===== src/rtl/servo_pkg.sv =====
// Shared types and constants for the servo motion controller.
// Timing defaults assume a 50 MHz clock and a 20 ms frame.
package servo_pkg;

  localparam int ANGLE_MAX      = 180;
  localparam int DEF_DUR_CLOCKS = 1000000;
  localparam int DEF_PULSE_MIN  = 25000;
  localparam int DEF_PULSE_MAX  = 125000;
  localparam int DEF_INIT_ANGLE = 90;

  typedef enum logic [1:0] {
    IDLE = 2'd0,
    MOVE = 2'd1,
    CALC = 2'd2
  } servo_state_e;

  function automatic logic [31:0] calc_k(
    input int pmin,
    input int pmax
  );
    return 32'((pmax - pmin) / ANGLE_MAX);
  endfunction

endpackage


===== src/rtl/servo_motion_ctrl_if.sv =====
// Target-angle valid/ready channel into the motion controller.
// The requester drives valid/angle; the controller drives ready.
interface servo_motion_ctrl_if;

  logic       tgt_valid;
  logic       tgt_ready;
  logic [7:0] tgt_angle;

  modport master (
    output tgt_valid,
    output tgt_angle,
    input  tgt_ready
  );

  modport slave (
    input  tgt_valid,
    input  tgt_angle,
    output tgt_ready
  );

endinterface


===== src/rtl/servo_pulse_mult.sv =====
// 8x32 sequential shift-add multiplier, one bit per clock.
// done pulses for one cycle, 8 iterations after start.
module servo_pulse_mult (
  input  logic        clk,
  input  logic        rst_n,
  input  logic        start,
  input  logic [7:0]  angle,
  input  logic [31:0] k,
  output logic        done,
  output logic [31:0] product
);

  logic [7:0]  a;
  logic [31:0] b;
  logic [2:0]  cnt;
  logic        run;

  always_ff @(posedge clk or negedge rst_n) begin
    if (!rst_n) begin
      a       <= '0;
      b       <= '0;
      cnt     <= '0;
      run     <= 1'b0;
      done    <= 1'b0;
      product <= '0;
    end else begin
      done <= 1'b0;
      if (start) begin
        a       <= angle;
        b       <= k;
        cnt     <= '0;
        run     <= 1'b1;
        product <= '0;
      end else if (run) begin
        if (a[0]) product <= product + b;
        a   <= a >> 1;
        b   <= b << 1;
        cnt <= cnt + 3'd1;
        if (cnt == 3'd7) begin
          run  <= 1'b0;
          done <= 1'b1;
        end
      end
    end
  end

endmodule


===== src/rtl/servo_motion_ctrl.sv =====
// Servo motion controller: frame timebase, angle ramp and
// pulse-width update applied only on frame boundaries.
module servo_motion_ctrl
  import servo_pkg::*;
#(
  parameter int DUR_CLOCKS  = DEF_DUR_CLOCKS,
  parameter int PULSE_MIN   = DEF_PULSE_MIN,
  parameter int PULSE_MAX   = DEF_PULSE_MAX,
  parameter int INIT_ANGLE  = DEF_INIT_ANGLE,
  parameter int STEP_DEG    = 1,
  parameter int STEP_FRAMES = 1
) (
  input  logic                clk,
  input  logic                reset_n,
  servo_motion_ctrl_if.slave  tgt,
  output logic [31:0]         high_dur,
  output logic [31:0]         total_dur,
  output logic                frame_tick,
  output logic [7:0]          cur_angle,
  output logic                busy
);

  localparam logic [1:0] S_IDLE = IDLE;
  localparam logic [1:0] S_MOVE = MOVE;
  localparam logic [1:0] S_CALC = CALC;

  localparam logic [31:0] K        = calc_k(PULSE_MIN, PULSE_MAX);
  localparam logic [31:0] PMIN     = 32'(PULSE_MIN);
  localparam logic [31:0] INIT_DUR =
    32'(PULSE_MIN + INIT_ANGLE * int'(K));
  localparam logic [7:0]  INIT_A   = 8'(INIT_ANGLE);
  localparam logic [7:0]  AMAX     = 8'(ANGLE_MAX);
  localparam logic [7:0]  STEP_U   = 8'(STEP_DEG);
  localparam logic signed [8:0] STEP_S = 9'(STEP_DEG);
  localparam logic [31:0] FR_LAST  = 32'(STEP_FRAMES - 1);
  localparam logic [31:0] CNT_LAST = 32'(DUR_CLOCKS - 1);

  logic [1:0]  state;
  logic [31:0] cnt;
  logic [31:0] div;
  logic [31:0] pending;
  logic [31:0] product;
  logic        pending_vld;
  logic        done;
  logic [7:0]  target;
  logic [7:0]  clamped;
  logic [7:0]  next_angle;
  logic signed [8:0] diff;
  logic        accept;
  logic        step_due;
  logic        step;
  logic        apply;

  assign total_dur     = 32'(DUR_CLOCKS);
  assign frame_tick    = (cnt == CNT_LAST);
  assign tgt.tgt_ready = (state != S_CALC);
  assign accept        = tgt.tgt_valid && tgt.tgt_ready;
  assign clamped       = (tgt.tgt_angle > AMAX) ? AMAX
                                                : tgt.tgt_angle;
  assign busy          = (state != S_IDLE) || pending_vld;
  assign apply         = frame_tick && pending_vld;

  // signed 9-bit distance keeps the ramp from wrapping at 0/180
  assign diff = $signed({1'b0, target})
              - $signed({1'b0, cur_angle});

  assign step_due = (state == S_MOVE) && frame_tick
                 && (div == FR_LAST);
  assign step     = step_due && (diff != '0);

  always_comb begin
    next_angle = target;
    if (diff > STEP_S)
      next_angle = cur_angle + STEP_U;
    else if (diff < -STEP_S)
      next_angle = cur_angle - STEP_U;
  end

  servo_pulse_mult u_mult (
    .clk     (clk),
    .rst_n   (reset_n),
    .start   (step),
    .angle   (next_angle),
    .k       (K),
    .done    (done),
    .product (product)
  );

  always_ff @(posedge clk or negedge reset_n) begin
    if (!reset_n) begin
      cnt         <= '0;
      state       <= S_IDLE;
      div         <= '0;
      cur_angle   <= INIT_A;
      target      <= INIT_A;
      pending     <= '0;
      pending_vld <= 1'b0;
      high_dur    <= INIT_DUR;
    end else begin
      cnt <= frame_tick ? '0 : cnt + 32'd1;
      if (accept) target <= clamped;
      if (apply) begin
        high_dur    <= pending;
        pending_vld <= 1'b0;
      end
      unique case (1'b1)
        state == S_IDLE: begin
          if (accept && clamped != cur_angle) begin
            state <= S_MOVE;
            div   <= '0;
          end
        end
        state == S_MOVE: begin
          if (step_due) begin
            div <= '0;
            if (step) begin
              cur_angle <= next_angle;
              state     <= S_CALC;
            end else begin
              state <= S_IDLE;
            end
          end else if (frame_tick) begin
            div <= div + 32'd1;
          end
        end
        state == S_CALC: begin
          // a new result outranks the clear from a same-cycle apply
          if (done) begin
            pending     <= PMIN + product;
            pending_vld <= 1'b1;
            state <= (cur_angle != target) ? S_MOVE : S_IDLE;
          end
        end
        default: state <= S_IDLE;
      endcase
    end
  end

endmodule


===== src/flat_wrapper.sv =====
// flat-port wrapper written by rule: the top's interface ports become plain ports
module servo_motion_ctrl_flat import servo_pkg::*;
#(
  parameter int DUR_CLOCKS  = DEF_DUR_CLOCKS,
  parameter int PULSE_MIN   = DEF_PULSE_MIN,
  parameter int PULSE_MAX   = DEF_PULSE_MAX,
  parameter int INIT_ANGLE  = DEF_INIT_ANGLE,
  parameter int STEP_DEG    = 1,
  parameter int STEP_FRAMES = 1
)
  (clk, reset_n, high_dur, total_dur, frame_tick, cur_angle, busy, tgt_tgt_valid, tgt_tgt_angle, tgt_tgt_ready);
  servo_motion_ctrl_if tgt_i ();
  input  logic clk;
  input  logic reset_n;
  output logic [31:0] high_dur;
  output logic [31:0] total_dur;
  output logic frame_tick;
  output logic [7:0] cur_angle;
  output logic busy;
  input wire logic [$bits(tgt_i.tgt_valid)-1:0] tgt_tgt_valid;
  input wire logic [$bits(tgt_i.tgt_angle)-1:0] tgt_tgt_angle;
  output wire logic [$bits(tgt_i.tgt_ready)-1:0] tgt_tgt_ready;
  assign tgt_i.tgt_valid = tgt_tgt_valid;
  assign tgt_i.tgt_angle = tgt_tgt_angle;
  assign tgt_tgt_ready = tgt_i.tgt_ready;
  servo_motion_ctrl #(.DUR_CLOCKS(DUR_CLOCKS), .PULSE_MIN(PULSE_MIN), .PULSE_MAX(PULSE_MAX), .INIT_ANGLE(INIT_ANGLE), .STEP_DEG(STEP_DEG), .STEP_FRAMES(STEP_FRAMES)) u_core (.clk(clk), .reset_n(reset_n), .tgt(tgt_i), .high_dur(high_dur), .total_dur(total_dur), .frame_tick(frame_tick), .cur_angle(cur_angle), .busy(busy));
endmodule

===== config.mk =====
export PLATFORM = ihp-sg13g2
export DESIGN_NAME = servo_motion_ctrl_flat
export DESIGN_NICKNAME = d
export VERILOG_FILES = /design/src/rtl/servo_pkg.sv /design/src/rtl/servo_motion_ctrl_if.sv /design/src/rtl/servo_pulse_mult.sv /design/src/rtl/servo_motion_ctrl.sv /design/src/flat_wrapper.sv
export SDC_FILE = /design/constraint.sdc
export NUM_CORES = 1
export LEC_CHECK = 0
export ABC_AREA = 1
export BUFFER_PORTS_ARGS = -buffer_cell sg13g2_buf_2
export CAP_MARGIN = 25
export CELL_PAD_IN_SITES_DETAIL_PLACEMENT = 0
export CELL_PAD_IN_SITES_GLOBAL_PLACEMENT = 1
export CORE_MARGIN = 25
export CORE_UTILIZATION = 40
export CTS_CLUSTER_DIAMETER = 120
export DETAILED_ROUTE_END_ITERATION = 7
export GPL_ROUTABILITY_DRIVEN = 0
export PLACE_DENSITY_LB_ADDON = 0.1
export SYNTH_ARGS = -nofsm -noshare
export SYNTH_HDL_FRONTEND = slang
export SYNTH_SLANG_ARGS = --single-unit
export TNS_END_PERCENT = 5

===== constraint.sdc =====
create_clock -name clk -period 3.5 [get_ports clk]
set_input_delay 0.35 -clock clk [delete_from_list [all_inputs] [get_ports clk]]
set_output_delay 0.35 -clock clk [all_outputs]
set_load 0.005 [all_outputs]

Word level (Yosys, flattened, before mapping)
Cells that the tools add are included.
Word-level totals
  flip-flop bits (word level): 224
  logic and storage cells: 87
  output and inout port bits: 75
  input port bits: 11
Operators by class
  reduce and logical (&&, ||, !) cells: 19
  $lt $le $gt $ge: 3
  add/subtract/negate cells: 8
  muxes and demuxes: 32
  equality and inequality tests: 11
Operators by type and width (number)
  32-bit two-way mux: 9
  32-bit by 1-bit adder with 32-bit output (second input constant): 2
  32-bit one-hot mux with 2 select lines: 1
  8-bit two-way mux: 5
  15-bit by 32-bit adder with 32-bit output (first input constant): 1
  32-bit adder: 1
  32-bit by 20-bit equality test with 1-bit output (second input constant): 1
  32-bit logical NOT: 1
  8-bit != test: 2
  1-bit two-way mux: 10
  9-bit by 2-bit greater-than comparator with 1-bit output (second input constant): 1
  9-bit by 1-bit < comparator with 1-bit output (second input constant): 1
  3-bit AND reduction: 3
  9-bit nonzero test: 1
  8-bit by 8-bit subtractor with 9-bit output: 1
  8-bit by 1-bit adder with 8-bit output (second input constant): 1
  8-bit greater-than comparator (second input constant): 1
  2-bit two-way mux: 4
  2-bit nonzero test: 4
  8-bit by 1-bit subtractor with 8-bit output (second input constant): 1
  1-bit logical AND: 6
  3-bit two-way mux: 2
  2-bit != test (second input constant): 3
  2-bit one-hot mux with 3 select lines: 1
  other kinds (9): 10

Longest topological paths before layout
Gate-level depths: netlist of run 1.
  depth in word-level cells: 7
  depth in mapped cells: 37
  gate-level depth less buffers: 37

Hierarchy
From an unflattened synthesis of run 1, not the netlist that was laid out.
Unflattened totals
  cells, all modules: 1531
  area total of the unflattened synthesis: 22186.1 um^2
Modules (own cells, without submodules)
  servo_motion_ctrl: area each 13816.7 um^2, cells each 902, times used 1
  servo_pulse_mult: area each 8369.4 um^2, cells each 629, times used 1

Least setup slack after synthesis of run 1
Ideal clock, no wire load.
  path type: input to register
  from: in tgt_tgt_angle[1]
  to: reg u_core.div[23]
  path slack: 738 ps
  cell stages on the path: 34
  arrival time: 2639 ps
  cell sequence: o21ai_1 a21oi_1 o21ai_1 buf_4 and2_1 nand2_1 nand3_1 nor4_1 nand4_1 nand3_1 nand2_2 buf_8 nand2_2 nor2b_2 nand2_2 nor2_2 nand2_2 nor2_2 nand2_2 nor2_2 nand2_2 nor2_2 nand2_2 nor2_2 nand2_2 nor2_2 nand2_2 nor2_2 nand2_2 nor2_2 nand2_2 nor2_2 o21ai_1 a21oi_1
On the way
  cells in the longest elaborated chain, start to end: 6
Ends and longest elaborated chain
  from (decl): line flat_wrapper.sv:21  | input wire logic [$bits(tgt_i.tgt_angle)-1:0] tgt_tgt_angle;
  8-bit greater-than comparator: line servo_motion_ctrl.sv:58  | assign clamped = (tgt.tgt_angle > AMAX) ? AMAX
  8-bit two-way mux (*): line servo_motion_ctrl.sv:58
  8-bit != test (*): line servo_motion_ctrl.sv:108  | if (accept && clamped != cur_angle) begin
  1-bit logical AND (*): line servo_motion_ctrl.sv:108
  2-bit != test (no line) (*)
  3-bit AND reduction (no line) (*)
  to (signal assigned): line servo_motion_ctrl.sv:123  | div <= div + 32'd1;
  to (decl): line servo_motion_ctrl.sv:40  | logic [31:0] div;
Mark *: on every way between the ends. The rest lies on a longest branch, timed or not.
A chain may end at the register's enable or synchronous reset.

Worst setup path after layout of run 1
  from: reg u_core.cnt[0]
  to: reg u_core.cnt[31]
On the way
  cells in the longest elaborated chain, start to end: 2
  elaborated cells between the ends (all ways): 3
  those cells by class: 1 x add/sub; 1 x eq/ne; 1 x mux
Ends and longest elaborated chain
  from (decl): line servo_motion_ctrl.sv:39  | logic [31:0] cnt;
  from (signal assigned): line servo_motion_ctrl.sv:100  | cnt <= frame_tick ? '0 : cnt + 32'd1;
  32-bit by 1-bit adder with 32-bit output / 32-bit by 20-bit equality test with 1-bit output (equally long branches): line servo_motion_ctrl.sv:100, servo_motion_ctrl.sv:55
  32-bit two-way mux (*): line servo_motion_ctrl.sv:100
Marks and branches as above.

==> impl_metrics.env, run 1 <==
export IMPL_chipWidth_um=282.8
export IMPL_overflow=0
export IMPL_clock_latency_ns=0.31
export IMPL_n_antenna_cell=0
export IMPL_htree_num_levels=2
export IMPL_io_pin_count=86
export IMPL_worst_hold_slack_ns=0.2693
export IMPL_hold_viol=0
export IMPL_tap_cells=0
export IMPL_areaGrowthSynthToFinish_pct=10.07
export IMPL_p_leak_uw=1.960
export IMPL_p_comb_share_pct=2.0
export IMPL_yosys_cell_types_count=34
export IMPL_layout_nets=1639
export IMPL_io_buffers=53
export IMPL_p_int_uw=4753
export IMPL_antenna_found_initial=0
export IMPL_num_rows=61
export IMPL_synthTopCellsByArea="dfrbpq_1, nand2_1, o21ai_1"
export IMPL_synth_warnings=1
export IMPL_drv_fanout=0
export IMPL_ant_nets=0
export IMPL_post_cts_setup_buffers=0
export IMPL_fin_skew_ns=0.004379
export IMPL_hold_path_class="reg2reg"
export IMPL_maxCapViolCount=0
export IMPL_path_clk_slew_ns=0.03
export IMPL_grt_pass1_vias=9830
export IMPL_tightest_slew_ns=0.3737
export IMPL_p_sw_uw=810.0
export IMPL_status="finished, final reports clean"
export IMPL_max_clock_path_buffers=3
export IMPL_finalCriticalPeriod_ns=3.024
export IMPL_maxSlewViolCount=0
export IMPL_cts_sinks=224
export IMPL_postCtsHoldBufs=0
export IMPL_pwr_density_cell_nw_per_um2=233.2
export IMPL_worst_endpoint_required_ns=3.68
export IMPL_cts_tree="built"
export IMPL_grt_max_degree=9
export IMPL_synth_seq_area_share_pct=50.60
export IMPL_worst_path_largest_cell_delay_ns=0.21
export IMPL_syn_area_um2=21690
export IMPL_grt_pass1_wl_mm=60.52
export IMPL_path_class="reg2reg"
export IMPL_start_util_pct=40.48
export IMPL_via_per_inst=5.648
export IMPL_fin_crit_sh_pct=86.40
export IMPL_slowest_stage="dfrbpq_1"
export IMPL_cts_resized_gates=0
export IMPL_cp_common_cell="nand2_2"
export IMPL_ys_ff_latch=224
export IMPL_fin_util_pct=44.56
export IMPL_synthCells=1495
export IMPL_die_h_um=282.8
export IMPL_dp_final_hpwl_mm=29.50
export IMPL_cp_max_fo=4
export IMPL_firstDrtPassIters=4
export IMPL_drt_iter0_drc=286
export IMPL_drc=0
export IMPL_setup_viol=0
export IMPL_sw_frac_of_total_pct=14.55
export IMPL_vias=9184
export IMPL_worstPathArrival_ns=3.21
export IMPL_synthFlopType="dfrbpq_1"
export IMPL_synthTopCellsByCount="nand2_1, inv_1, dfrbpq_1"
export IMPL_die_area_um2=80000
export IMPL_max_freq_mhz=330.7
export IMPL_cts_root_buf="buf_8"
export IMPL_synth_most_common_cell="nand2_1"
export IMPL_final_setup_tns_ns=0
export IMPL_relSlewSlack_pct=85.10
export IMPL_grt_usage_pct=6.148
export IMPL_rsz0062_at_grt="false"
export IMPL_cts_made_buffers=33
export IMPL_drt_wl_total_mm=37.36
export IMPL_p_seq_share_pct=62.3
export IMPL_synth_largest_area_cell="dfrbpq_1"
export IMPL_cp_end_kind="flop"
export IMPL_wl_per_cell_um=22.98
export IMPL_avgSynthCellArea_um2=14.51
export IMPL_start_kind="flop"
export IMPL_drive_gt1_share_pct=9.840
export IMPL_synth_top_area_share_pct=50.60
export IMPL_p_clk_share_pct=35.7
export IMPL_ir_drop_v=0.004482
export IMPL_core_area_um2=53570
-- power by group through the flow --
stage	clock network [uW]	logic, uW	registers (uW)
floorplan	0	58.7	3500
global placement	0	111	3500
detailed placement	0	111	3500
CTS	2020	111	3470
global route	2110	128	3470
finish	1990	112	3470
-- kinds of logic after synthesis --
kind of cell | synth area share, %
AND/OR/NAND/NOR | 24.67
buffers and inverters | 8.693
AO/OA/AOI/OAI | 9.820
flip-flops | 50.60
XOR/XNOR | 4.886
multiplexers | 1.263
other | 0.06694
-- worst paths after layout --
| check | start | end | slack [ns] | cells past startpoint |
|---|---|---|---|---|
| worst max-delay path | u_core.cnt[0] | u_core.cnt[31] | 0.48 | 32 |
| worst min-delay path | u_core.pending[10] | u_core.high_dur[10] | 0.27 | 1 |
| worst max register to register | u_core.cnt[0] | u_core.cnt[31] | 0.48 | 32 |
| worst min register to register | u_core.pending[10] | u_core.high_dur[10] | 0.27 | 1 |
| max in group asynchronous | reset_n | u_core.pending[17] | 2.23 | 6 |
| min in group asynchronous | reset_n | u_core.target[4] | 0.29 | 1 |
-- through the flow --
stage	total power [uW]	instance area (um2)	std cells	setup WS, ns
floorplan	3555	21900	1525	0.7382
global placement	3607	22480	1593	0.2852
detailed placement	3607	22480	1593	0.2334
CTS	5602	23870	1626	0.4169
global route	5708	23870	1626	0.0002767
finish	5565	23870	1626	0.4759
-- area by class of cell --
type	count	area, um2
Timing Repair Buffer	140	1132
Inverter	242	1330
Tie cell	32	232.2
Fill cell	3280	29700
Clock buffer	33	1388
Multi-Input combinational cell	955	8813
Sequential cell	224	10970
-- state kept, by name (all words and copies together), names as in the netlist, 32 cells and up --
signal                 cells
u_core.cnt                32
u_core.div                32
u_core.high_dur           32
u_core.pending            32
u_core.u_mult.b           32
u_core.u_mult.product     32
-- metal layers --
layer | routed length, um | part of all wire (%) | vias up | global-route usage (%)
Metal5 | 0 | 0 | - | 0
Metal4 | 412 | 1.1 | 0 | 0
Metal3 | 17340 | 46 | 72 | 10.55
Metal2 | 19610 | 52 | 3971 | 14.39
Metal1 | - | - | 5141 | -
-- worst max-delay path: cells and delay by family, from the launching register on --
family	cells	cell delay, ns
xor gates and xnor gates	1	0.11
DFF	1	0.21
buffers and inverters	6	0.37
and+or+nand+nor	25	2.21
-- placed cells by master, fill, tap and decap left out, types with 2 or more instances in the layout --
cell type and instances:
nand3b_1 8, a21o_1 13, or2_1 2, buf_8 5, nor2b_1 11, tielo 25
buf_2 60, a22oi_1 15, nor4_1 19, nand2b_1 12, nor3_1 40, nand4_1 15
nand2_2 28, xnor2_1 61, nand3_1 80, and3_1 2, mux2_1 14, inv_1 235
tiehi 7, inv_2 7, nand2_1 253, o21ai_1 145, dfrbpq_1 224, nor2b_2 4
and2_1 6, a21oi_1 52, nor2_2 21, buf_16 28, buf_1 79, nor2_1 135
xor2_1 12, nor3_2 5
Power figures use the tool's default switching activity.
==> run 2, diff against run 1 <==
CORE_UTILIZATION = 48   (was 40)
MAX_ROUTING_LAYER = Metal4   (was not set)
==> impl_metrics.env, run 2 (synthesis results as in run 1) <==
export IMPL_worst_path_largest_cell_delay_ns=0.35
export IMPL_max_freq_mhz=323.6
export IMPL_drv_fanout=0
export IMPL_hold_path_class="reg2reg"
export IMPL_fin_skew_ns=0.009035
export IMPL_drive_gt1_share_pct=9.500
export IMPL_die_h_um=262.6
export IMPL_pwr_density_cell_nw_per_um2=232.7
export IMPL_n_antenna_cell=0
export IMPL_rsz0062_at_grt="false"
export IMPL_grt_max_degree=9
export IMPL_path_class="reg2reg"
export IMPL_grt_pass1_vias=9580
export IMPL_vias=9047
export IMPL_p_seq_share_pct=62.6
export IMPL_relSlewSlack_pct=84.65
export IMPL_areaGrowthSynthToFinish_pct=9.823
export IMPL_antenna_found_initial=0
export IMPL_slowest_stage="nor2_1"
export IMPL_whs_endpoint="u_core.high_dur[10]"
export IMPL_reg2reg_slack_ns=0.41
export IMPL_chipWidth_um=262.6
export IMPL_core_area_um2=44010
export IMPL_reg2reg_depth=20
export IMPL_drc=0
export IMPL_start_util_pct=49.28
export IMPL_crit_family="simple AND/OR/NAND/NOR gates"
export IMPL_layout_nets=1634
export IMPL_final_setup_tns_ns=0
export IMPL_hold_viol=0
export IMPL_layout_common_cells="nand2_1, inv_1, dfrbpq_1"
export IMPL_design_area_um2=23820
export IMPL_tightest_slew_ns=0.3848
export IMPL_worst_hold_slack_ns=0.2691
export IMPL_p_comb_share_pct=2.0
export IMPL_p_int_uw=4753
export IMPL_setup_viol=0
export IMPL_start_kind="flop"
export IMPL_mostFrequentLayoutCell="nand2_1"
export IMPL_dp_final_hpwl_mm=27.99
export IMPL_cts_sinks=224
export IMPL_cp_end_kind="flop"
export IMPL_worstPathArrival_ns=3.25
export IMPL_dp_cells=1588
export IMPL_tap_cells=0
export IMPL_grt_usage_pct=9.394
export IMPL_drt_iter0_drc=348
export IMPL_wl_per_cell_um=21.85
export IMPL_cts_made_buffers=33
export IMPL_fin_cells=1621
export IMPL_sw_frac_of_total_pct=14.20
export IMPL_cts_tree="built"
export IMPL_cts_root_buf="buf_8"
export IMPL_overflow=0
export IMPL_max_clock_path_buffers=3
export IMPL_maxSlewViolCount=0
export IMPL_finalCriticalPeriod_ns=3.090
export IMPL_cp_max_fo=7
export IMPL_via_per_inst=5.581
export IMPL_post_cts_setup_buffers=0
export IMPL_ant_nets=0
export IMPL_cts_resized_gates=0
export IMPL_path_clk_slew_ns=0.03
export IMPL_p_leak_uw=1.366
export IMPL_drt_wl_total_mm=35.42
export IMPL_grt_pass1_wl_mm=57.25
export IMPL_fin_crit_sh_pct=88.28
export IMPL_firstDrtPassIters=4
export IMPL_path_cells="inv_1 > nor2_1 > inv_1 > a21oi_1 > nor2b_1 > a21oi_1 > nand2b_1 > o21ai_1 > o21ai_1 > nand2b_1 > o21ai_1 > xor2_1 > nor4_1 > and2_1 > nand2_1 > nand4_1 > inv_1 > nor2_1 > inv_1 > o21ai_1"
export IMPL_maxCapViolCount=0
export IMPL_io_pin_count=86
export IMPL_placed_area_um2=22430
export IMPL_postCtsHoldBufs=0
export IMPL_die_area_um2=68930
export IMPL_ir_drop_v=0.004792
export IMPL_worstHoldStart="u_core.pending[10]"
export IMPL_r2r_start="u_core.cur_angle[0]"
export IMPL_p_clk_share_pct=35.5
export IMPL_clock_latency_ns=0.30
export IMPL_r2r_end="u_core.u_mult.b[25]"
export IMPL_critical_path_buf_inv_count=4
export IMPL_status="finished, final reports clean"
export IMPL_worst_endpoint_required_ns=3.66
export IMPL_htree_num_levels=2
export IMPL_min_path_cells=1
export IMPL_p_sw_uw=786.6
export IMPL_io_buffers=53
export IMPL_num_rows=55
run 2: cell count changes in the layout (fill, tap and decap cells not counted):
cell,previous run,this run
buf_2,60,55
buf_4,1,0
buf_1,79,80
run 2: worst max-delay path by stage:
| stage | startpoint | end | cells after the start |
|---|---|---|---|
| 6_report | u_core.cur_angle[0] | u_core.u_mult.b[25] | 20 |
| 4_1_cts | u_core.cnt[0] | u_core.cnt[31] | 32 |
| 3_5_place_dp | tgt_tgt_angle[1] | u_core.div[23] | 32 |
| 2_1_floorplan | tgt_tgt_angle[1] | u_core.div[23] | 34 |
| 3_3_place_gp | tgt_tgt_angle[1] | u_core.div[23] | 33 |
| 5_1_grt | u_core.cur_angle[0] | u_core.u_mult.b[27] | 20 |
run 2: metrics by stage:
stage / worst slack, ns / power (uW) / utilization, %
after global routing: 0.007066 / 5675 / 54.12
after global placement: 0.2477 / 3603 / 50.96
after CTS: 0.3904 / 5574 / 54.12
after detailed placement: 0.1945 / 3604 / 50.96
final: 0.4102 / 5541 / 54.12
after floorplan: 0.7382 / 3555 / -
run 2: layer usage:
metal   wire length, um  track usage (%)  up-vias
Metal2            19290            16.27     3855
Metal1                -                -     5133
Metal3            15860            11.36       59
Metal5                0                -        -
Metal4              263          0.02505        0
run 2: power by group through the flow:
| stage | clock [uW] | combinational, uW | sequential (uW) |
|---|---|---|---|
| global route | 2080 | 125 | 3470 |
| CTS | 2000 | 109 | 3470 |
| global placement | 0 | 108 | 3500 |
| floorplan | 0 | 58.7 | 3500 |
| finish | 1960 | 109 | 3470 |
| detailed placement | 0 | 108 | 3500 |
run 2: layout make-up:
type / count / area (um2)
clock buffer: 33 / 1388
fill: 2540 / 20190
inverter: 242 / 1330
multi-input combinational: 955 / 8813
sequential: 224 / 10970
tie: 32 / 232.2
timing repair buffer: 135 / 1080
==> run 3, diff against run 2 <==
SLEW_MARGIN = 30   (was not set)
SYNTH_HIERARCHICAL = 1   (was not set)
==> impl_metrics.env, run 3 <==
export IMPL_status="finished, final reports clean"
export IMPL_maxCapViolCount=0
export IMPL_p_leak_uw=1.412
export IMPL_cts_made_buffers=33
export IMPL_relSlewSlack_pct=82.00
export IMPL_path_clk_slew_ns=0.03
export IMPL_synth_seq_area_share_pct=49.46
export IMPL_worstPathArrival_ns=2.91
export IMPL_num_rows=56
export IMPL_htree_num_levels=2
export IMPL_cp_max_fo=8
export IMPL_synth_comb_area_leader="simple AND/OR/NAND/NOR gates"
export IMPL_drc=0
export IMPL_start_util_pct=48.96
export IMPL_max_freq_mhz=366.3
export IMPL_worst_endpoint_required_ns=3.68
export IMPL_fin_skew_ns=0.01332
export IMPL_avgSynthCellArea_um2=14.49
export IMPL_design_area_um2=24550
export IMPL_cts_tree="built"
export IMPL_synthFlopType="dfrbpq_1"
export IMPL_grt_max_degree=9
export IMPL_postCtsHoldBufs=0
export IMPL_synthTopCellsByArea="dfrbpq_1, nand2_1, inv_1"
export IMPL_synth_mux_area_share_pct=1.554
export IMPL_maxSlewViolCount=0
export IMPL_tightest_slew_ns=0.4513
export IMPL_final_setup_tns_ns=0
export IMPL_finalCriticalPeriod_ns=2.730
export IMPL_clock_latency_ns=0.31
export IMPL_drt_iter0_drc=391
export IMPL_rsz0062_at_grt="false"
export IMPL_areaGrowthSynthToFinish_pct=10.64
export IMPL_start_kind="flop"
export IMPL_cts_root_buf="buf_8"
export IMPL_antenna_found_initial=0
export IMPL_firstDrtPassIters=4
export IMPL_mostFrequentLayoutCell="nand2_1"
export IMPL_io_buffers=53
export IMPL_hold_path_class="in2reg"
export IMPL_fin_crit_sh_pct=78.00
export IMPL_synth_top_area_share_pct=49.46
export IMPL_fin_util_pct=54.17
export IMPL_synth_most_common_cell="nand2_1"
export IMPL_tap_cells=0
export IMPL_io_pin_count=86
export IMPL_pwr_density_cell_nw_per_um2=229.1
export IMPL_syn_area_um2=22190
export IMPL_synth_largest_area_cell="dfrbpq_1"
export IMPL_cp_end_kind="flop"
export IMPL_max_clock_path_buffers=3
export IMPL_synth_xor_area_share_pct=5.234
export IMPL_wl_per_cell_um=22.61
export IMPL_setup_viol=0
export IMPL_cts_sinks=224
export IMPL_placed_area_um2=23160
export IMPL_drive_gt1_share_pct=10.07
export IMPL_ys_ff_latch=224
export IMPL_overflow=0
export IMPL_grt_pass1_vias=9995
export IMPL_yosys_cell_types_count=36
export IMPL_core_area_um2=45320
export IMPL_cts_resized_gates=0
export IMPL_drt_wl_total_mm=38.18
export IMPL_die_h_um=265.0
export IMPL_n_antenna_cell=0
export IMPL_post_cts_setup_buffers=0
export IMPL_hold_viol=0
export IMPL_vias=9607
export IMPL_layout_common_cells="nand2_1, dfrbpq_1, inv_1"
export IMPL_die_area_um2=70220
export IMPL_dp_final_hpwl_mm=29.73
export IMPL_synth_warnings=5
export IMPL_synthTopCellsByCount="nand2_1, dfrbpq_1, inv_1"
export IMPL_ir_drop_v=0.007300
export IMPL_ant_nets=0
export IMPL_synth_simple_gate_area_share_pct=28.21
export IMPL_synthCells=1531
export IMPL_path_class="reg2reg"
export IMPL_grt_usage_pct=10.02
export IMPL_layout_nets=1702
export IMPL_synth_compound_area_share_pct=7.964
export IMPL_grt_pass1_wl_mm=61.74
export IMPL_drv_fanout=0
export IMPL_chipWidth_um=265.0
export IMPL_via_per_inst=5.688
==> run 3: worst paths after layout <==
kind	startpoint	endpoint	slack, ns	cells past startpoint
max	u_core/cur_angle[0]	u_core/u_mult/a[2]	0.77	21
min	tgt_tgt_angle[0]	u_core/target[0]	0.27	3
max reg2reg	u_core/cur_angle[0]	u_core/u_mult/a[2]	0.77	21
min reg2reg	u_core/pending[16]	u_core/high_dur[16]	0.27	1
max in group asynchronous	reset_n	u_core/target[7]	2.16	5
min in group asynchronous	reset_n	u_core/u_mult/product[27]	0.34	1
==> run 3: per-layer routing <==
layer | up-vias | GRT usage [%] | part of all wire, % | wire [um]
Metal3 | 69 | 12.13 | 46 | 17710
Metal1 | 5297 | - | - | -
Metal2 | 4241 | 17.35 | 53 | 20170
Metal5 | - | - | 0 | 0
Metal4 | 0 | 0 | 0.81 | 309
==> run 3: layout make-up <==
class	count	area, um2
clock buffers	33	1388
tie cells	64	464.5
repair buffers	139	1107
inverters	197	1083
fillers	2581	20770
flip-flops and latches	224	10970
multi-input cells	1032	9531
==> run 3: report_power, final <==
part | internal [uW] | switching [uW]
combinational | 57.1 | 118
sequential | 3450 | 19.1
clock | 1260 | 717
==> run 3: logic make-up after synthesis <==
logic type | count (synthesis)
mux | 19
other cells | 2
simple gates | 743
flops | 224
buf+inv | 273
xor+xnor | 80
compound gates | 190
==> run 3: worst max-delay path, stage by stage, from the launching register on <==
cell      delay [ns]
dfrbpq_1        0.25
nand2b_1        0.13
nand2_1         0.06
o21ai_1         0.08
nand2_1         0.05
o21ai_1         0.08
nand2_1         0.05
o21ai_1         0.07
nand2_1         0.05
nand2_1         0.08
o21ai_1         0.14
o21ai_1         0.11
a21oi_1         0.17
nand3b_1        0.12
nor2b_1         0.06
nor2b_1         0.22
buf_1           0.21
buf_1           0.15
buf_1           0.18
buf_1           0.18
a22oi_1         0.11
o21ai_1         0.05
==> run 3: stage by stage <==
step,hold WS (ns),power (uW),instances,setup slack [ns]
3_3_place_gp,0.2678,3673,1656,0.8541
3_5_place_dp,0.2707,3674,1656,0.7470
6_report,0.2659,5625,1689,0.7701
5_1_grt,0.2442,5765,1689,0.3785
4_1_cts,0.2500,5647,1689,0.7198
2_1_floorplan,0.2572,3602,1593,1.067
